Note: the PDK is modified. The flow below ran on ASAP7 with modified .lib files, in which the cells' delays, pin capacitances and power were randomly rescaled. The results are therefore not those of the original ASAP7. The other PDK files (.lef, .gds, wire RC) are unchanged.

$ cat config.mk
export PLATFORM = asap7
export DESIGN_NAME = rms_sumsq_accum
export DESIGN_NICKNAME = d
export VERILOG_FILES = /design/src/rtl/rms_sumsq_accum.sv
export SDC_FILE = /design/constraint.sdc
export NUM_CORES = 2
export LEC_CHECK = 0
export BC_NLDM_LIB_FILES = /design/modified/asap7sc7p5t_AO_RVT_FF_nldm_211120.lib /design/modified/asap7sc7p5t_INVBUF_RVT_FF_nldm_220122.lib /design/modified/asap7sc7p5t_OA_RVT_FF_nldm_211120.lib /design/modified/asap7sc7p5t_SIMPLE_RVT_FF_nldm_211120.lib /design/modified/asap7sc7p5t_SEQ_RVT_FF_nldm_220123.lib
export BUFFER_PORTS_ARGS = -buffer_cell BUFx3_ASAP7_75t_R
export CAP_MARGIN = 20
export CORE_MARGIN = 2
export CORE_UTILIZATION = 45
export CORNER = BC
export CTS_CLUSTER_DIAMETER = 50
export DETAILED_ROUTE_END_ITERATION = 8
export PLACE_DENSITY_LB_ADDON = 0.05
export RECOVER_POWER = 50
export SYNTH_ARGS = -nofsm -noshare
export SYNTH_HDL_FRONTEND = slang
export SYNTH_SLANG_ARGS = --single-unit
$ cat constraint.sdc
# times in ps, capacitances in fF
create_clock -name clk -period 1920 [get_ports clk]
set_input_delay 0 -clock clk [delete_from_list [all_inputs] [get_ports clk]]
set_output_delay 0 -clock clk [all_outputs]
set_load 10 [all_outputs]
$ cat src/rtl/rms_sumsq_accum.sv
// rms_sumsq_accum: streaming mean(x^2)+EPS over VEC_LEN FP32 elements.
// Optional `RMS_ACCUM_LAST_CHECK_EN adds in_last/err_last framing check.
// Also holds fp32_mul (combinational) and fp32_addsub (1-cycle registered).
// Both units flush subnormals to zero and round to nearest-even.

module fp32_mul (
  input  logic [31:0] a,
  input  logic [31:0] b,
  output logic [31:0] y
);
  logic        s;
  logic [9:0]  e;
  logic [47:0] p;
  logic [22:0] m, frac;
  logic        g, st;
  logic [24:0] r;

  // Normalise the 48-bit significand product, round, then classify specials
  always_comb begin
    s = a[31] ^ b[31];
    p = 48'({1'b1, a[22:0]}) * 48'({1'b1, b[22:0]});
    e = 10'(a[30:23]) + 10'(b[30:23]) - 10'd127;
    if (p[47]) begin
      m = p[46:24]; g = p[23]; st = |p[22:0]; e = e + 10'd1;
    end else begin
      m = p[45:23]; g = p[22]; st = |p[21:0];
    end
    r = {2'b01, m} + 25'(g & (st | m[0]));
    if (r[24]) e = e + 10'd1;
    frac = r[24] ? r[23:1] : r[22:0];
    y = {s, e[7:0], frac};
    if ((a[30:23] == 8'hff && a[22:0] != '0) || (b[30:23] == 8'hff && b[22:0] != '0) ||
        (a[30:23] == 8'hff && b[30:23] == 8'h00) || (b[30:23] == 8'hff && a[30:23] == 8'h00))
      y = 32'h7fc00000;
    else if (a[30:23] == 8'hff || b[30:23] == 8'hff) y = {s, 8'hff, 23'h0};
    else if (a[30:23] == 8'h00 || b[30:23] == 8'h00) y = {s, 31'h0};
    else if (e[9] || e == '0)                         y = {s, 31'h0};
    else if (e >= 10'd255)                            y = {s, 8'hff, 23'h0};
  end
endmodule

module fp32_addsub (
  input  logic        clk,
  input  logic        rst,
  input  logic [31:0] a,
  input  logic [31:0] b,
  input  logic        sub,
  output logic [31:0] y
);
  logic [31:0] bb, big, sml, res;
  logic [23:0] mbig, msml;
  logic [7:0]  d;
  logic [5:0]  dc, p;
  logic [49:0] ext, sh;
  logic        stk, g, st;
  logic [50:0] sum, n;
  logic [9:0]  e;
  logic [22:0] m, frac;
  logic [24:0] r;

  // Align smaller operand with sticky in bit 0, add/sub, renormalise, round
  always_comb begin
    bb   = {b[31] ^ sub, b[30:0]};
    big  = (a[30:0] < bb[30:0]) ? bb : a;
    sml  = (a[30:0] < bb[30:0]) ? a  : bb;
    mbig = (big[30:23] == '0) ? '0 : {1'b1, big[22:0]};
    msml = (sml[30:23] == '0) ? '0 : {1'b1, sml[22:0]};
    d    = big[30:23] - sml[30:23];
    dc   = (d > 8'd63) ? 6'd63 : d[5:0];
    ext  = {msml, 26'h0};
    sh   = ext >> dc;
    stk  = ((sh << dc) != ext);
    sh[0] = sh[0] | stk;
    if (big[31] == sml[31]) sum = {1'b0, mbig, 26'h0} + {1'b0, sh};
    else                    sum = {1'b0, mbig, 26'h0} - {1'b0, sh};
    p = '0;
    for (int unsigned i = 0; i < 51; i++)
      if (sum[i]) p = 6'(i);
    n = sum << (6'd50 - p);
    e = 10'(big[30:23]) + 10'(p) - 10'd49;
    m = n[49:27]; g = n[26]; st = |n[25:0];
    r = {2'b01, m} + 25'(g & (st | m[0]));
    if (r[24]) e = e + 10'd1;
    frac = r[24] ? r[23:1] : r[22:0];
    if (big[30:23] == 8'hff)  res = big;
    else if (sum == '0)       res = {a[31] & bb[31], 31'h0};
    else if (e[9] || e == '0) res = {big[31], 31'h0};
    else if (e >= 10'd255)    res = {big[31], 8'hff, 23'h0};
    else                      res = {big[31], e[7:0], frac};
  end

  // Result register; clearing it on reset discards any partial sum
  always_ff @(posedge clk) begin
    if (rst) y <= '0;
    else     y <= res;
  end
endmodule

module rms_sumsq_accum #(
  parameter int          VEC_LEN = 64,
  parameter logic [31:0] INV_N   = 32'h3c800000,
  parameter logic [31:0] EPS     = 32'h3727c5ac
) (
  input  logic        clk,
  input  logic        rst,
  input  logic        in_valid,
  output logic        in_ready,
  input  logic [31:0] x_fp32,
  output logic        out_valid,
  output logic [31:0] ms_fp32
`ifdef RMS_ACCUM_LAST_CHECK_EN
  ,
  input  logic        in_last,
  output logic        err_last
`endif
);
  localparam int CW = $clog2(VEC_LEN);

  typedef enum logic [2:0] {ACCUM, DRAIN, SCALE, BIAS, CAPTURE} state_t;

  state_t        state;
  logic [CW-1:0] cnt;
  logic [31:0]   sq_r, mean_r, acc_y, bias_y, mul_a, mul_b, mul_y, acc_a, acc_b;
  logic          sq_v, sq_first, accept, last_beat;

  assign in_ready  = (state == ACCUM);
  assign accept    = in_valid && in_ready;
  assign last_beat = (cnt == CW'(VEC_LEN - 1));

  // One multiplier: squares beats while accumulating, scales the sum otherwise
  always_comb begin
    mul_a = in_ready ? x_fp32 : acc_y;
    mul_b = in_ready ? x_fp32 : INV_N;
  end

  // Running sum lives in the adder's output register; first square restarts it
  always_comb begin
    acc_b = sq_v ? sq_r : '0;
    acc_a = (sq_v && sq_first) ? '0 : acc_y;
  end

  fp32_mul u_mul (.a(mul_a), .b(mul_b), .y(mul_y));

  fp32_addsub u_acc (
    .clk(clk), .rst(rst), .a(acc_a), .b(acc_b), .sub(1'b0), .y(acc_y)
  );

  fp32_addsub u_bias (
    .clk(clk), .rst(rst), .a(mean_r), .b(EPS), .sub(1'b0), .y(bias_y)
  );

  // Framing FSM: accumulate VEC_LEN beats, then drain/scale/bias/capture
  always_ff @(posedge clk) begin
    if (rst) begin
      state     <= ACCUM;
      cnt       <= '0;
      sq_r      <= '0;
      sq_v      <= 1'b0;
      sq_first  <= 1'b0;
      mean_r    <= '0;
      out_valid <= 1'b0;
      ms_fp32   <= '0;
    end else begin
      out_valid <= 1'b0;
      sq_v      <= accept;
      case (state)
        ACCUM: begin
          if (accept) begin
            sq_r     <= mul_y;
            sq_first <= (cnt == '0);
            cnt      <= last_beat ? '0 : cnt + CW'(1);
            if (last_beat) state <= DRAIN;
          end
        end
        DRAIN: state <= SCALE;
        SCALE: begin
          mean_r <= mul_y;
          state  <= BIAS;
        end
        BIAS: state <= CAPTURE;
        CAPTURE: begin
          ms_fp32   <= bias_y;
          out_valid <= 1'b1;
          state     <= ACCUM;
        end
        default: state <= ACCUM;
      endcase
    end
  end

`ifdef RMS_ACCUM_LAST_CHECK_EN
  // Sticky flag: in_last disagreed with the counter's view of the last beat
  always_ff @(posedge clk) begin
    if (rst)                                err_last <= 1'b0;
    else if (accept && (in_last != last_beat)) err_last <= 1'b1;
  end
`endif
endmodule

$ cat asap7_excerpts/config.mk
# Excerpt of asap7/config.mk
# A value set with ?= is a default, which the design's own settings replace.
export DONT_USE_CELLS          = *x1p*_ASAP7* *xp*_ASAP7*
export DONT_USE_CELLS          += SDF* ICG*
export IO_PLACER_H             ?= M4
export IO_PLACER_V             ?= M5
export PLACE_DENSITY ?= 0.60
export MIN_ROUTING_LAYER       ?= M2
export MIN_CLK_ROUTING_LAYER   ?= M4
export MAX_ROUTING_LAYER       ?= M7
$ cat asap7_excerpts/tech.lef
# Excerpt of asap7/lef/asap7_tech_1x_201209.lef
LAYER M2
  TYPE ROUTING ;
  DIRECTION HORIZONTAL ;
  WIDTH 0.018 ;
  PITCH 0.045 0.036 ;
END M2
LAYER M3
  TYPE ROUTING ;
  DIRECTION VERTICAL ;
  PITCH 0.036 ;
  WIDTH 0.018 ;
END M3
LAYER M4
  TYPE ROUTING ;
  DIRECTION HORIZONTAL ;
  PITCH 0.048 ;
  WIDTH 0.024 ;
END M4
LAYER M5
  TYPE ROUTING ;
  DIRECTION VERTICAL ;
  PITCH 0.048 ;
  WIDTH 0.024 ;
END M5
LAYER M6
  TYPE ROUTING ;
  DIRECTION HORIZONTAL ;
  PITCH 0.064 ;
  WIDTH 0.032 ;
END M6
LAYER M7
  TYPE ROUTING ;
  DIRECTION VERTICAL ;
  PITCH 0.064 ;
  WIDTH 0.032 ;
  TYPE ROUTING ;
  DIRECTION VERTICAL ;
END M7
# Excerpt of asap7/lef/asap7sc7p5t_28_R_1x_220121a.lef
SITE asap7sc7p5t
  CLASS CORE ;
  SIZE 0.054 BY 0.270 ;
END asap7sc7p5t
$ cat asap7_excerpts/setRC.tcl
# Excerpt of asap7/setRC.tcl
# kohm/um and fF/um, for estimates until the routed wires are extracted.
set_layer_rc -layer M2 -resistance 4.62311E-02 -capacitance 1.84542E-01
set_layer_rc -layer M3 -resistance 3.63251E-02 -capacitance 1.53955E-01
set_layer_rc -layer M4 -resistance 2.03083E-02 -capacitance 1.89434E-01
set_layer_rc -layer M5 -resistance 1.93005E-02 -capacitance 1.71593E-01
set_layer_rc -layer M6 -resistance 1.18619E-02 -capacitance 1.76146E-01
set_layer_rc -layer M7 -resistance 1.25311E-02 -capacitance 1.47030E-01
set_wire_rc -signal -resistance 3.23151E-02 -capacitance 1.73323E-01
set_wire_rc -clock -resistance 5.13971E-02 -capacitance 1.44549E-01
$ cat asap7_excerpts/modified/cells.lib
/* modified .lib: these are not the original PDK's values */
/* An excerpt, not the whole library; the values are the modified ones that the flow read. Cells:
   for some kinds of gate, the type with the most instances after synthesis. It also covers part of
   the worst setup path after layout. Some of that path's arcs have their delay table, with only the
   index points near the path's slews and loads. Of an arc's conditions, only those that set its
   delay on the path are kept. Further tables are examples, with their first few index points only.
   Units and nominal conditions, the same in each file, are given once. Everything else is left out.
   */
/* /design/modified/asap7sc7p5t_AO_RVT_FF_nldm_211120.lib (modified) */
library (asap7sc7p5t_AO_RVT_FF_nldm_211120) {
  delay_model : table_lookup;
  capacitive_load_unit (1,ff);
  leakage_power_unit : "1pW";
  time_unit : "1ps";
  voltage_unit : "1V";
  nom_voltage : 0.77;
  lu_table_template (delay_template_7x7_x1) {
    variable_1 : input_net_transition;
    variable_2 : total_output_net_capacitance;
  }
  cell (AO21x1_ASAP7_75t_R) {
    area : 0.08748;
    leakage_power () {
      value : 48.3889;
    }
    pin (Y) {
      direction : output;
      function : "(A1 * A2) + (B)";
    }
    pin (A1) {
      direction : input;
      capacitance : 0.477406;
    }
    pin (A2) {
      direction : input;
      capacitance : 0.488313;
    }
    pin (B) {
      direction : input;
      capacitance : 0.488537;
    }
  }
  cell (AO32x1_ASAP7_75t_R) {
    area : 0.11664;
    pin (Y) {
      direction : output;
      function : "(A1 * A2 * A3) + (B1 * B2)";
      timing () {
        related_pin : "A1";
        timing_sense : positive_unate;
        timing_type : combinational;
        when : "(A2 * A3 * !B1 * !B2)";
        cell_rise (delay_template_7x7_x1) {
          index_1 ("10, 20, 40, 80");
          index_2 ("0.72, 1.44, 2.88");
          values ( \
            "13.183, 15.0606, 18.2871", \
            "15.2017, 17.0706, 20.2935", \
            "18.0086, 19.901, 23.1822", \
            "21.647, 23.5418, 26.8163" \
          );
        }
      }
    }
    pin (A1) {
      direction : input;
      capacitance : 0.428068;
    }
    pin (A2) {
      direction : input;
      capacitance : 0.361697;
    }
    pin (A3) {
      direction : input;
      capacitance : 0.398435;
    }
    pin (B1) {
      direction : input;
      capacitance : 0.37415;
    }
    pin (B2) {
      direction : input;
      capacitance : 0.341179;
    }
  }
}
/* /design/modified/asap7sc7p5t_INVBUF_RVT_FF_nldm_220122.lib (modified) */
library (asap7sc7p5t_INVBUF_RVT_FF_nldm_211120) {
  lu_table_template (delay_template_7x7_x1) {
    variable_1 : input_net_transition;
    variable_2 : total_output_net_capacitance;
  }
  cell (BUFx2_ASAP7_75t_R) {
    area : 0.0729;
    leakage_power () {
      value : 44.3591;
    }
    pin (Y) {
      direction : output;
      function : "A";
      timing () {
        related_pin : "A";
        timing_sense : positive_unate;
        timing_type : combinational;
        cell_rise (delay_template_7x7_x1) {
          index_1 ("20, 40, 80, 160, 320");
          index_2 ("11.52, 23.04, 46.08, 92.16");
          values ( \
            "40.9387, 60.9312, 100.735, 180.269", \
            "46.0101, 66.0114, 105.809, 185.341", \
            "52.5018, 72.6248, 112.457, 191.991", \
            "61.0129, 81.0027, 120.544, 199.81", \
            "71.2454, 91.4743, 131.179, 210.001" \
          );
        }
      }
    }
    pin (A) {
      direction : input;
      capacitance : 0.536649;
    }
  }
  cell (INVx1_ASAP7_75t_R) {
    area : 0.04374;
    leakage_power () {
      value : 20.5482;
    }
    pin (Y) {
      direction : output;
      function : "!A";
      timing () {
        related_pin : "A";
        timing_sense : negative_unate;
        timing_type : combinational;
        cell_rise (delay_template_7x7_x1) {
          index_1 ("5, 10, 20");
          index_2 ("1.44, 2.88, 5.76, 11.52");
          values ( \
            "7.60293, 11.7043, 19.7937, 35.9638", \
            "9.38648, 13.4694, 21.6009, 37.7384", \
            "12.3634, 17.1995, 25.3354, 41.4215" \
          );
        }
      }
    }
    pin (A) {
      direction : input;
      capacitance : 0.540136;
    }
  }
}
/* /design/modified/asap7sc7p5t_OA_RVT_FF_nldm_211120.lib (modified) */
library (asap7sc7p5t_OA_RVT_FF_nldm_211120) {
  lu_table_template (delay_template_7x7_x1) {
    variable_1 : input_net_transition;
    variable_2 : total_output_net_capacitance;
  }
  cell (OA21x2_ASAP7_75t_R) {
    area : 0.10206;
    leakage_power () {
      value : 94.7144;
    }
    pin (Y) {
      direction : output;
      function : "(A1 * B) + (A2 * B)";
      timing () {
        related_pin : "A1";
        timing_sense : positive_unate;
        timing_type : combinational;
        cell_rise (delay_template_7x7_x1) {
          index_1 ("5, 10, 20");
          index_2 ("1.44, 2.88");
          values ( \
            "12.3085, 14.3", \
            "13.4586, 15.4506", \
            "15.6636, 17.6351" \
          );
        }
      }
    }
    pin (A1) {
      direction : input;
      capacitance : 0.593623;
    }
    pin (A2) {
      direction : input;
      capacitance : 0.62255;
    }
    pin (B) {
      direction : input;
      capacitance : 0.610868;
    }
  }
}
/* /design/modified/asap7sc7p5t_SIMPLE_RVT_FF_nldm_211120.lib (modified) */
library (asap7sc7p5t_SIMPLE_RVT_FF_nldm_250407) {
  lu_table_template (delay_template_7x7) {
    variable_1 : input_net_transition;
    variable_2 : total_output_net_capacitance;
  }
  power_lut_template (power_template_7x7) {
    variable_1 : input_transition_time;
    variable_2 : total_output_net_capacitance;
  }
  cell (AND2x2_ASAP7_75t_R) {
    area : 0.08748;
    cell_leakage_power : 53.9198;
    leakage_power () {
      value : 53.9198;
    }
    pin (Y) {
      direction : output;
      function : "(A * B)";
    }
    pin (A) {
      direction : input;
      capacitance : 0.469387;
    }
    pin (B) {
      direction : input;
      capacitance : 0.478919;
    }
  }
  cell (AND3x1_ASAP7_75t_R) {
    area : 0.08748;
    pin (Y) {
      direction : output;
      function : "(A * B * C)";
      timing () {
        related_pin : "C";
        timing_sense : positive_unate;
        timing_type : combinational;
        cell_rise (delay_template_7x7) {
          index_1 ("5, 10, 20, 40");
          index_2 ("2.88, 5.76, 11.52, 23.04");
          values ( \
            "31.6909, 42.1698, 62.1399, 101.7", \
            "32.5652, 43.0342, 63.027, 102.593", \
            "34.1624, 44.6508, 64.6396, 104.217", \
            "36.6199, 47.2703, 67.3527, 106.919" \
          );
        }
      }
    }
    pin (A) {
      direction : input;
      capacitance : 0.542257;
    }
    pin (B) {
      direction : input;
      capacitance : 0.508331;
    }
    pin (C) {
      direction : input;
      capacitance : 0.535696;
    }
  }
  cell (FAx1_ASAP7_75t_R) {
    area : 0.20412;
    cell_leakage_power : 88.7123;
    leakage_power () {
      value : 88.7123;
    }
    pin (CON) {
      direction : output;
      function : "(!A * !B) + (!A * !CI) + (!B * !CI)";
      internal_power () {
        related_pin : "CI";
        rise_power (power_template_7x7) {
          index_1 ("5, 10, 20");
          index_2 ("0.72, 1.44, 2.88");
          values ( \
            "1.06557, 1.07291, 1.07832", \
            "1.04989, 1.0614, 1.07134", \
            "1.02522, 1.042, 1.05829" \
          );
        }
      }
    }
    pin (SN) {
      direction : output;
      function : "(A * B * !CI) + (A * !B * CI) + (!A * B * CI) + (!A * !B * !CI)";
      timing () {
        related_pin : "CI";
        timing_sense : non_unate;
        timing_type : combinational;
        cell_fall (delay_template_7x7) {
          index_1 ("5, 10, 20");
          index_2 ("0.72, 1.44");
          values ( \
            "26.5138, 35.7386", \
            "27.9144, 37.1915", \
            "30.8314, 40.2029" \
          );
        }
      }
    }
    pin (A) {
      direction : input;
      capacitance : 1.67549;
    }
    pin (B) {
      direction : input;
      capacitance : 1.83842;
    }
    pin (CI) {
      direction : input;
      capacitance : 1.35406;
    }
  }
  cell (NAND2x1_ASAP7_75t_R) {
    area : 0.08748;
    cell_leakage_power : 29.2091;
    leakage_power () {
      value : 29.2091;
    }
    pin (Y) {
      direction : output;
      function : "(!A) + (!B)";
    }
    pin (A) {
      direction : input;
      capacitance : 0.755286;
    }
    pin (B) {
      direction : input;
      capacitance : 0.756385;
    }
  }
  cell (NAND3x1_ASAP7_75t_R) {
    area : 0.16038;
    pin (Y) {
      direction : output;
      function : "(!A) + (!B) + (!C)";
      timing () {
        related_pin : "C";
        timing_sense : negative_unate;
        timing_type : combinational;
        cell_rise (delay_template_7x7) {
          index_1 ("5, 10, 20");
          index_2 ("0.72, 1.44");
          values ( \
            "12.2977, 14.6111", \
            "14.1274, 16.4511", \
            "17.9471, 20.32" \
          );
        }
      }
    }
    pin (A) {
      direction : input;
      capacitance : 0.994476;
    }
    pin (B) {
      direction : input;
      capacitance : 0.967372;
    }
    pin (C) {
      direction : input;
      capacitance : 0.933387;
    }
  }
  cell (NOR2x1_ASAP7_75t_R) {
    area : 0.08748;
    cell_leakage_power : 22.4777;
    leakage_power () {
      value : 22.4777;
    }
    pin (Y) {
      direction : output;
      function : "(!A * !B)";
      timing () {
        related_pin : "A";
        timing_sense : negative_unate;
        timing_type : combinational;
        cell_rise (delay_template_7x7) {
          index_1 ("5, 10, 20");
          index_2 ("0.72, 1.44, 2.88");
          values ( \
            "7.13901, 9.12662, 13.0141", \
            "8.42133, 10.4724, 14.3794", \
            "10.0734, 12.5188, 16.8601" \
          );
        }
      }
    }
    pin (A) {
      direction : input;
      capacitance : 0.871552;
    }
    pin (B) {
      direction : input;
      capacitance : 0.883352;
    }
  }
  cell (OR2x2_ASAP7_75t_R) {
    area : 0.08748;
    pin (Y) {
      direction : output;
      function : "(A) + (B)";
      timing () {
        related_pin : "B";
        timing_sense : positive_unate;
        timing_type : combinational;
        cell_rise (delay_template_7x7) {
          index_1 ("20, 40");
          index_2 ("1.44, 2.88");
          values ( \
            "19.423, 21.9768", \
            "23.6347, 26.2573" \
          );
        }
      }
    }
    pin (A) {
      direction : input;
      capacitance : 0.453554;
    }
    pin (B) {
      direction : input;
      capacitance : 0.451913;
    }
  }
  cell (OR3x1_ASAP7_75t_R) {
    area : 0.08748;
    cell_leakage_power : 37.1314;
    leakage_power () {
      value : 37.1314;
    }
    pin (Y) {
      direction : output;
      function : "(A) + (B) + (C)";
    }
    pin (A) {
      direction : input;
      capacitance : 0.516419;
    }
    pin (B) {
      direction : input;
      capacitance : 0.484418;
    }
    pin (C) {
      direction : input;
      capacitance : 0.510552;
    }
  }
  cell (XNOR2x2_ASAP7_75t_R) {
    area : 0.16038;
    cell_leakage_power : 80.2698;
    leakage_power () {
      value : 80.2698;
    }
    pin (Y) {
      direction : output;
      function : "(A * B) + (!A * !B)";
      internal_power () {
        related_pin : "B";
        rise_power (power_template_7x7) {
          index_1 ("5, 10");
          index_2 ("1.44, 2.88");
          values ( \
            "1.7297, 1.757", \
            "1.71318, 1.73884" \
          );
        }
      }
    }
    pin (A) {
      direction : input;
      capacitance : 0.735923;
    }
    pin (B) {
      direction : input;
      capacitance : 0.689751;
    }
  }
  cell (XOR2x2_ASAP7_75t_R) {
    area : 0.16038;
    pin (Y) {
      direction : output;
      function : "(A * !B) + (!A * B)";
      timing () {
        related_pin : "B";
        timing_sense : non_unate;
        timing_type : combinational;
        cell_rise (delay_template_7x7) {
          index_1 ("5, 10");
          index_2 ("1.44, 2.88, 5.76");
          values ( \
            "23.5187, 26.1108, 30.5464", \
            "25.1382, 27.7376, 32.162" \
          );
        }
      }
    }
    pin (A) {
      direction : input;
      capacitance : 0.677162;
    }
    pin (B) {
      direction : input;
      capacitance : 0.735583;
    }
  }
}
/* /design/modified/asap7sc7p5t_SEQ_RVT_FF_nldm_220123.lib (modified) */
library (asap7sc7p5t_SEQ_RVT_FF_nldm_220123) {
  lu_table_template (delay_template_7x7) {
    variable_1 : input_net_transition;
    variable_2 : total_output_net_capacitance;
  }
  power_lut_template (passive_power_template_7x1) {
    variable_1 : input_transition_time;
  }
  cell (DFFHQNx1_ASAP7_75t_R) {
    area : 0.2916;
    leakage_power () {
      value : 81.3769;
    }
    pin (QN) {
      direction : output;
      function : "IQN";
      timing () {
        related_pin : "CLK";
        timing_sense : non_unate;
        timing_type : rising_edge;
        cell_rise (delay_template_7x7) {
          index_1 ("10, 20");
          index_2 ("5.76, 11.52, 23.04");
          values ( \
            "48.4205, 62.9544, 90.6137", \
            "50.7678, 65.2887, 92.9565" \
          );
        }
      }
    }
    pin (CLK) {
      direction : input;
      capacitance : 0.401948;
      internal_power () {
        when : "(!D * !QN)";
        fall_power (passive_power_template_7x1) {
          index_1 ("5, 10");
          values ( \
            "0.868626, 0.861615" \
          );
        }
      }
    }
    pin (D) {
      direction : input;
      capacitance : 0.478439;
    }
    ff (IQN,IQNN) {
      clocked_on : "CLK";
      next_state : "!D";
    }
  }
}
Results with the modified .lib:
# The excerpt's cells in the synthesized netlist
# cell_type n area_um2
set synth_cell_usage {}
lappend synth_cell_usage {INVx1 871 38.098}
lappend synth_cell_usage {BUFx2 593 43.230}
lappend synth_cell_usage {AND2x2 549 48.027}
lappend synth_cell_usage {AO21x1 543 47.502}
lappend synth_cell_usage {NAND2x1 482 42.165}
lappend synth_cell_usage {AND3x1 452 39.541}
lappend synth_cell_usage {OA21x2 426 43.478}
lappend synth_cell_usage {XNOR2x2 419 67.199}
lappend synth_cell_usage {OR3x1 372 32.543}
lappend synth_cell_usage {FAx1 323 65.931}
lappend synth_cell_usage {NOR2x1 290 25.369}
lappend synth_cell_usage {OR2x2 243 21.258}
lappend synth_cell_usage {XOR2x2 176 28.227}
lappend synth_cell_usage {DFFHQNx1 172 50.155}
lappend synth_cell_usage {AO32x1 161 18.779}
lappend synth_cell_usage {NAND3x1 26 4.170}
lappend synth_cell_usage {{types not in the excerpt (36)} 1727 238.893}
lappend synth_cell_usage {{all cells} 7825 854.563}

# Cell delays on the worst setup path of the routed design
# Extracted parasitics: loads include the wires, and delays are computed at the effective capacitance, not at the whole load.
dict set report layout_path_start {
  kind {reg-to-reg}
  launch_clock_arrival_ps 74.2
}
# cell_type arc edge_in_out input_wire_delay_ps input_slew_ps fanout output_load_fF cell_delay_ps out_arrival_ps
set layout_arcs {}
lappend layout_arcs {DFFHQNx1 {CLK -> QN} {rise -> rise} 0.0 15.1 9 7.42 52.6 126.8}
lappend layout_arcs {NAND2x1 {B -> Y} {rise -> fall} 3.1 50.3 5 5.78 29.7 159.6}
lappend layout_arcs {OR2x2 {B -> Y} {fall -> fall} 0.6 43.4 2 1.46 28.2 188.4}
lappend layout_arcs {INVx1 {A -> Y} {fall -> rise} 0.1 9.9 14 9.33 29.7 218.2}
lappend layout_arcs {BUFx2 {A -> Y} {rise -> rise} 2.5 65.9 144 105.34 188.4 409.1}
lappend layout_arcs {BUFx2 {A -> Y} {rise -> rise} 21.9 462.6 59 43.98 133.9 564.9}
lappend layout_arcs {AND2x2 {B -> Y} {rise -> rise} 5.6 190.1 5 6.23 54.1 624.6}
lappend layout_arcs {AND3x1 {C -> Y} {rise -> rise} 1.5 34.0 3 2.94 36.0 662.1}
lappend layout_arcs {OR2x2 {B -> Y} {rise -> rise} 0.1 30.4 1 2.17 22.8 685.1}
lappend layout_arcs {FAx1 {B -> SN} {rise -> fall} 0.3 11.5 1 0.64 27.0 712.4}
lappend layout_arcs {INVx1 {A -> Y} {fall -> rise} 0.1 19.9 1 1.56 12.7 725.1}
lappend layout_arcs {FAx1 {CI -> SN} {rise -> fall} 0.1 15.6 1 0.68 29.0 754.3}
lappend layout_arcs {{(+27 left out)} -- -- -- -- -- -- -- --}
lappend layout_arcs {AND2x2 {B -> Y} {rise -> rise} 0.2 22.6 2 1.50 25.2 1492.2}
lappend layout_arcs {AND4x1 {D -> Y} {rise -> rise} 0.1 11.6 3 3.05 39.7 1532.0}
lappend layout_arcs {AND4x1 {D -> Y} {rise -> rise} 0.8 32.1 3 3.72 44.5 1577.2}
lappend layout_arcs {NAND2x1 {B -> Y} {rise -> fall} 1.2 38.3 4 2.90 19.3 1597.7}
lappend layout_arcs {OR2x2 {B -> Y} {fall -> fall} 0.1 25.8 1 0.79 22.9 1620.7}
lappend layout_arcs {XOR2x2 {B -> Y} {fall -> rise} 0.1 7.3 2 1.66 24.6 1645.3}
lappend layout_arcs {AOI211x1 {B -> Y} {rise -> fall} 0.2 9.6 1 0.56 5.6 1651.1}
lappend layout_arcs {AND5x1 {D -> Y} {fall -> fall} 0.1 12.9 1 1.02 26.0 1677.1}
lappend layout_arcs {NAND3x1 {C -> Y} {fall -> rise} 0.1 10.8 2 1.12 15.7 1692.9}
lappend layout_arcs {AND3x1 {C -> Y} {rise -> rise} 0.1 18.9 30 22.36 95.8 1788.8}
lappend layout_arcs {BUFx3 {A -> Y} {rise -> rise} 11.3 193.1 11 8.75 50.8 1850.8}
lappend layout_arcs {AO32x1 {A1 -> Y} {rise -> rise} 2.0 33.0 1 0.52 16.5 1869.3}
dict set report layout_capture {
  arrival_ps 1869.4
  required_ps 1988.1
  setup_slack_ps 118.8
}

Results with the modified .lib:
==> results.md <==
* Simple-Gate Fraction of Synth Area at 29.9%
* Slew Limit Fails at 203
* Final nets at 7711
* Reg2reg start: state[0]$_SDFFE_PP0P_
* Post-layout minimum cycle time at 1801 ps
* Yosys warning total at 1
* CTS tree: done
* Net count after synthesis at 8183
* Wire per inst at 3.67 um
* Flops & latches, synth at 172
* Die W at 47.6 um
* Crit end category: register
* Number of diodes at 0
* Status: finished, violations left
* CP max-delay cell: BUFx2
* CP Launch Point: state[0]$_SDFFE_PP0P_
* Die height at 47.6 um
* Num CTS Buffers at 17
* Vias in the first global route at 62700
* Tcrit/Tclk final at 93.8%
* Post-synthesis xor/xnor area fraction at 11.2%
* GRT Total Usage at 14.3%
* Commonest register cell after synthesis: DFFHQNx1
* Core Region at 1880 sq um
* Area Overhead vs Synth at -1.46%
* R2R setup slack at 119 ps
* FILL cells at 10500
* Post-Syn Area at 855 sq um
* Post-synthesis compound-gate area fraction at 33.2%
* Unrepaired setup endpoints after global routing: no
* DRC at 0
* Post-synthesis adder-cell area fraction at 9.96%
* Grt ovf at 0
* Via count at 74300
* Skew-Pair Late Insertion Delay at 79 ps
* Max_slew headroom at -50.2%
* Antenna viol nets, final at 0
* Worst min-delay path class: in -> reg
* Req. time, crit path at 1988 ps
* Share of cells above drive strength 1 at 36.6%
* Routed WL at 28500 um
* Synth async-reset ratio at 0%
* Cells after Synth at 7825
* Syn avg cell area at 0.109 sq um
* Global-route wire length before repair at 40100 um
* CTS clk-pin slew, worst paths at 15 ps
* CP arrival at 1869 ps
* Vias/cell at 9.56
* Clk root buf: BUFx16f
* Worst path max stage delay at 188 ps
* Longest Clk Path Bufs at 2
* Failing checks: max-capacitance violations, max-slew violations
* WHS Path Cells at 7
* Initial Util at 45.4%
* Largest family of logic cells by synthesized area: compound AO/OA/AOI/OAI gates
* Seq/Total Area, Yosys at 5.87%
* Count of final setup violators at 0
* Row Count at 160
* Crit path max fanout at 144
* Setup_tns at 0 ps
* Largest net degree at the start of global routing at 145
* Max H-tree Level at 4
* CP Class: reg -> reg
* Port Buffer Count at 67
* # clock sinks at 172
* Worst-Margin Slew at 481 ps
* Startpoint Class: register
* Fmax at 0.555 GHz
* GPL Wtd Cong at 0.662
* First-pass DRT Iterations at 6
* Hold Fails Final Rpt at 0
* # IOs at 69
* Clock skew at 9.59 ps
* Max cap viols at 2
* Reg2reg path depth at 50
* Die area at 2260 sq um
* DRT iter0 DRCs at 2084
* DP Wirelength at 22200 um
* Worst setup path endpoint: mean_r[11]$_SDFFE_PP0P_
* Unique masters post-synth at 52
* R2R Path End: mean_r[11]$_SDFFE_PP0P_
synthesized netlist by cell type (all sizes together), types with 283 or more instances:
master    n  area, sq um
AND2    552         48.5
AND3    453         39.6
AO21    543         47.5
BUF     626         46.5
FA      323         65.9
INV     873         38.2
NAND2   483         42.3
NOR2    293         25.8
OA21    426         43.5
OA211   283         33.0
OR3     373         32.6
XNOR2   419         67.2
sequential cells by signal, summed over array words and instances (netlist names):
| name | flops |
|---|---|
| out_valid | 1 |
| u_bias.y | 32 |
| sq_v | 1 |
| state | 3 |
| u_acc.y | 32 |
| cnt | 6 |
| sq_r | 32 |
| sq_first | 1 |
| mean_r | 32 |
| ms_fp32 | 32 |
per-layer routing:
metal  wire length [um]  track usage [%]  vias to the layer above
M7                   20           0.0901                        -
M1                    -                -                    25900
M6                   26           0.0777                        8
M4                 3810             5.20                      501
M2                10700             34.6                    41800
M3                13200             27.5                     6044
M5                  737             2.40                       23
final cells by class:
type / count / area [sq um] / share of cell area, %
multi-input combinational: 6154 / 720 / 85.5
sequential: 172 / 50.2 / 5.96
inverter: 873 / 38.2 / 4.54
tap: 401 / 11.7 / 1.39
timing repair buffer: 135 / 11.5 / 1.37
clock buffer: 19 / 7.96 / 0.945
clock inverter: 13 / 2.76 / 0.327
what timing repair did:
action / CTS / global route
resized for setup: 0 / 0
endpoints found under the hold margin: 59 / 0
hold buffers: 14 / 0
setup buffers: 0 / 0
placed cells by master, fill, tap and decap left out, drive strengths merged, types with 172 or more instances in the layout:
master  Yosys  layout
INV       873     881
AND2      552     552
AO21      543     543
NAND2     483     483
AND3      453     453
OA21      426     426
XNOR2     419     419
OR3       373     373
FA        323     323
NOR2      293     293
OA211     283     283
OR2       243     243
XOR2      176     176
DFFHQN    172     172
logic make-up (layout without fill, tap and decap cells):
kind of cell | after synthesis | in the layout
AO/OA/AOI/OAI | 2309 | 2309
adder cells (fa/ha/maj) | 469 | 469
AND/OR/NAND/NOR | 2781 | 2781
buffers and inverters | 1499 | 1040
XOR/XNOR | 595 | 595
flip-flops | 172 | 172
critical path, delay by kind of cell (launching register included):
family | cells | cell delay (ps)
AOI/OAI and AO/OA | 11 | 142
buffers and inverters | 10 | 525
adders and majority gates | 6 | 211
xor gates and xnor gates | 2 | 54
and+or+nand+nor | 21 | 749
DFF | 1 | 53
worst min-delay path by stage:
stage / from / to / slack (ps)
floorplan: in_valid / sq_r[25]$_SDFFE_PP0P_ / 14
global placement: sq_r[4]$_SDFFE_PP0P_ / sq_r[4]$_SDFFE_PP0P_ / 34
detailed placement: sq_r[4]$_SDFFE_PP0P_ / sq_r[4]$_SDFFE_PP0P_ / 34
CTS: x_fp32[27] / sq_r[28]$_SDFFE_PP0P_ / 2
global route: in_valid / sq_r[25]$_SDFFE_PP0P_ / 12
finish: in_valid / sq_r[25]$_SDFFE_PP0P_ / 14
per-stage QoR:
step	instance area (sq um)	utilization, %	cells	worst slack, ps	hold WS [ps]
finish	842	44.8	7767	119	14.2
global route	842	44.8	7767	58.7	12.3
CTS	842	44.8	7765	192	2.39
detailed placement	831	44.2	7719	200	33.9
global placement	831	44.2	7719	204	33.7
floorplan	855	-	7825	408	14.0
Power is left out: the tool's default activity adds up to more than one toggle a clock period on the data nets, which glitch-free logic cannot reach.
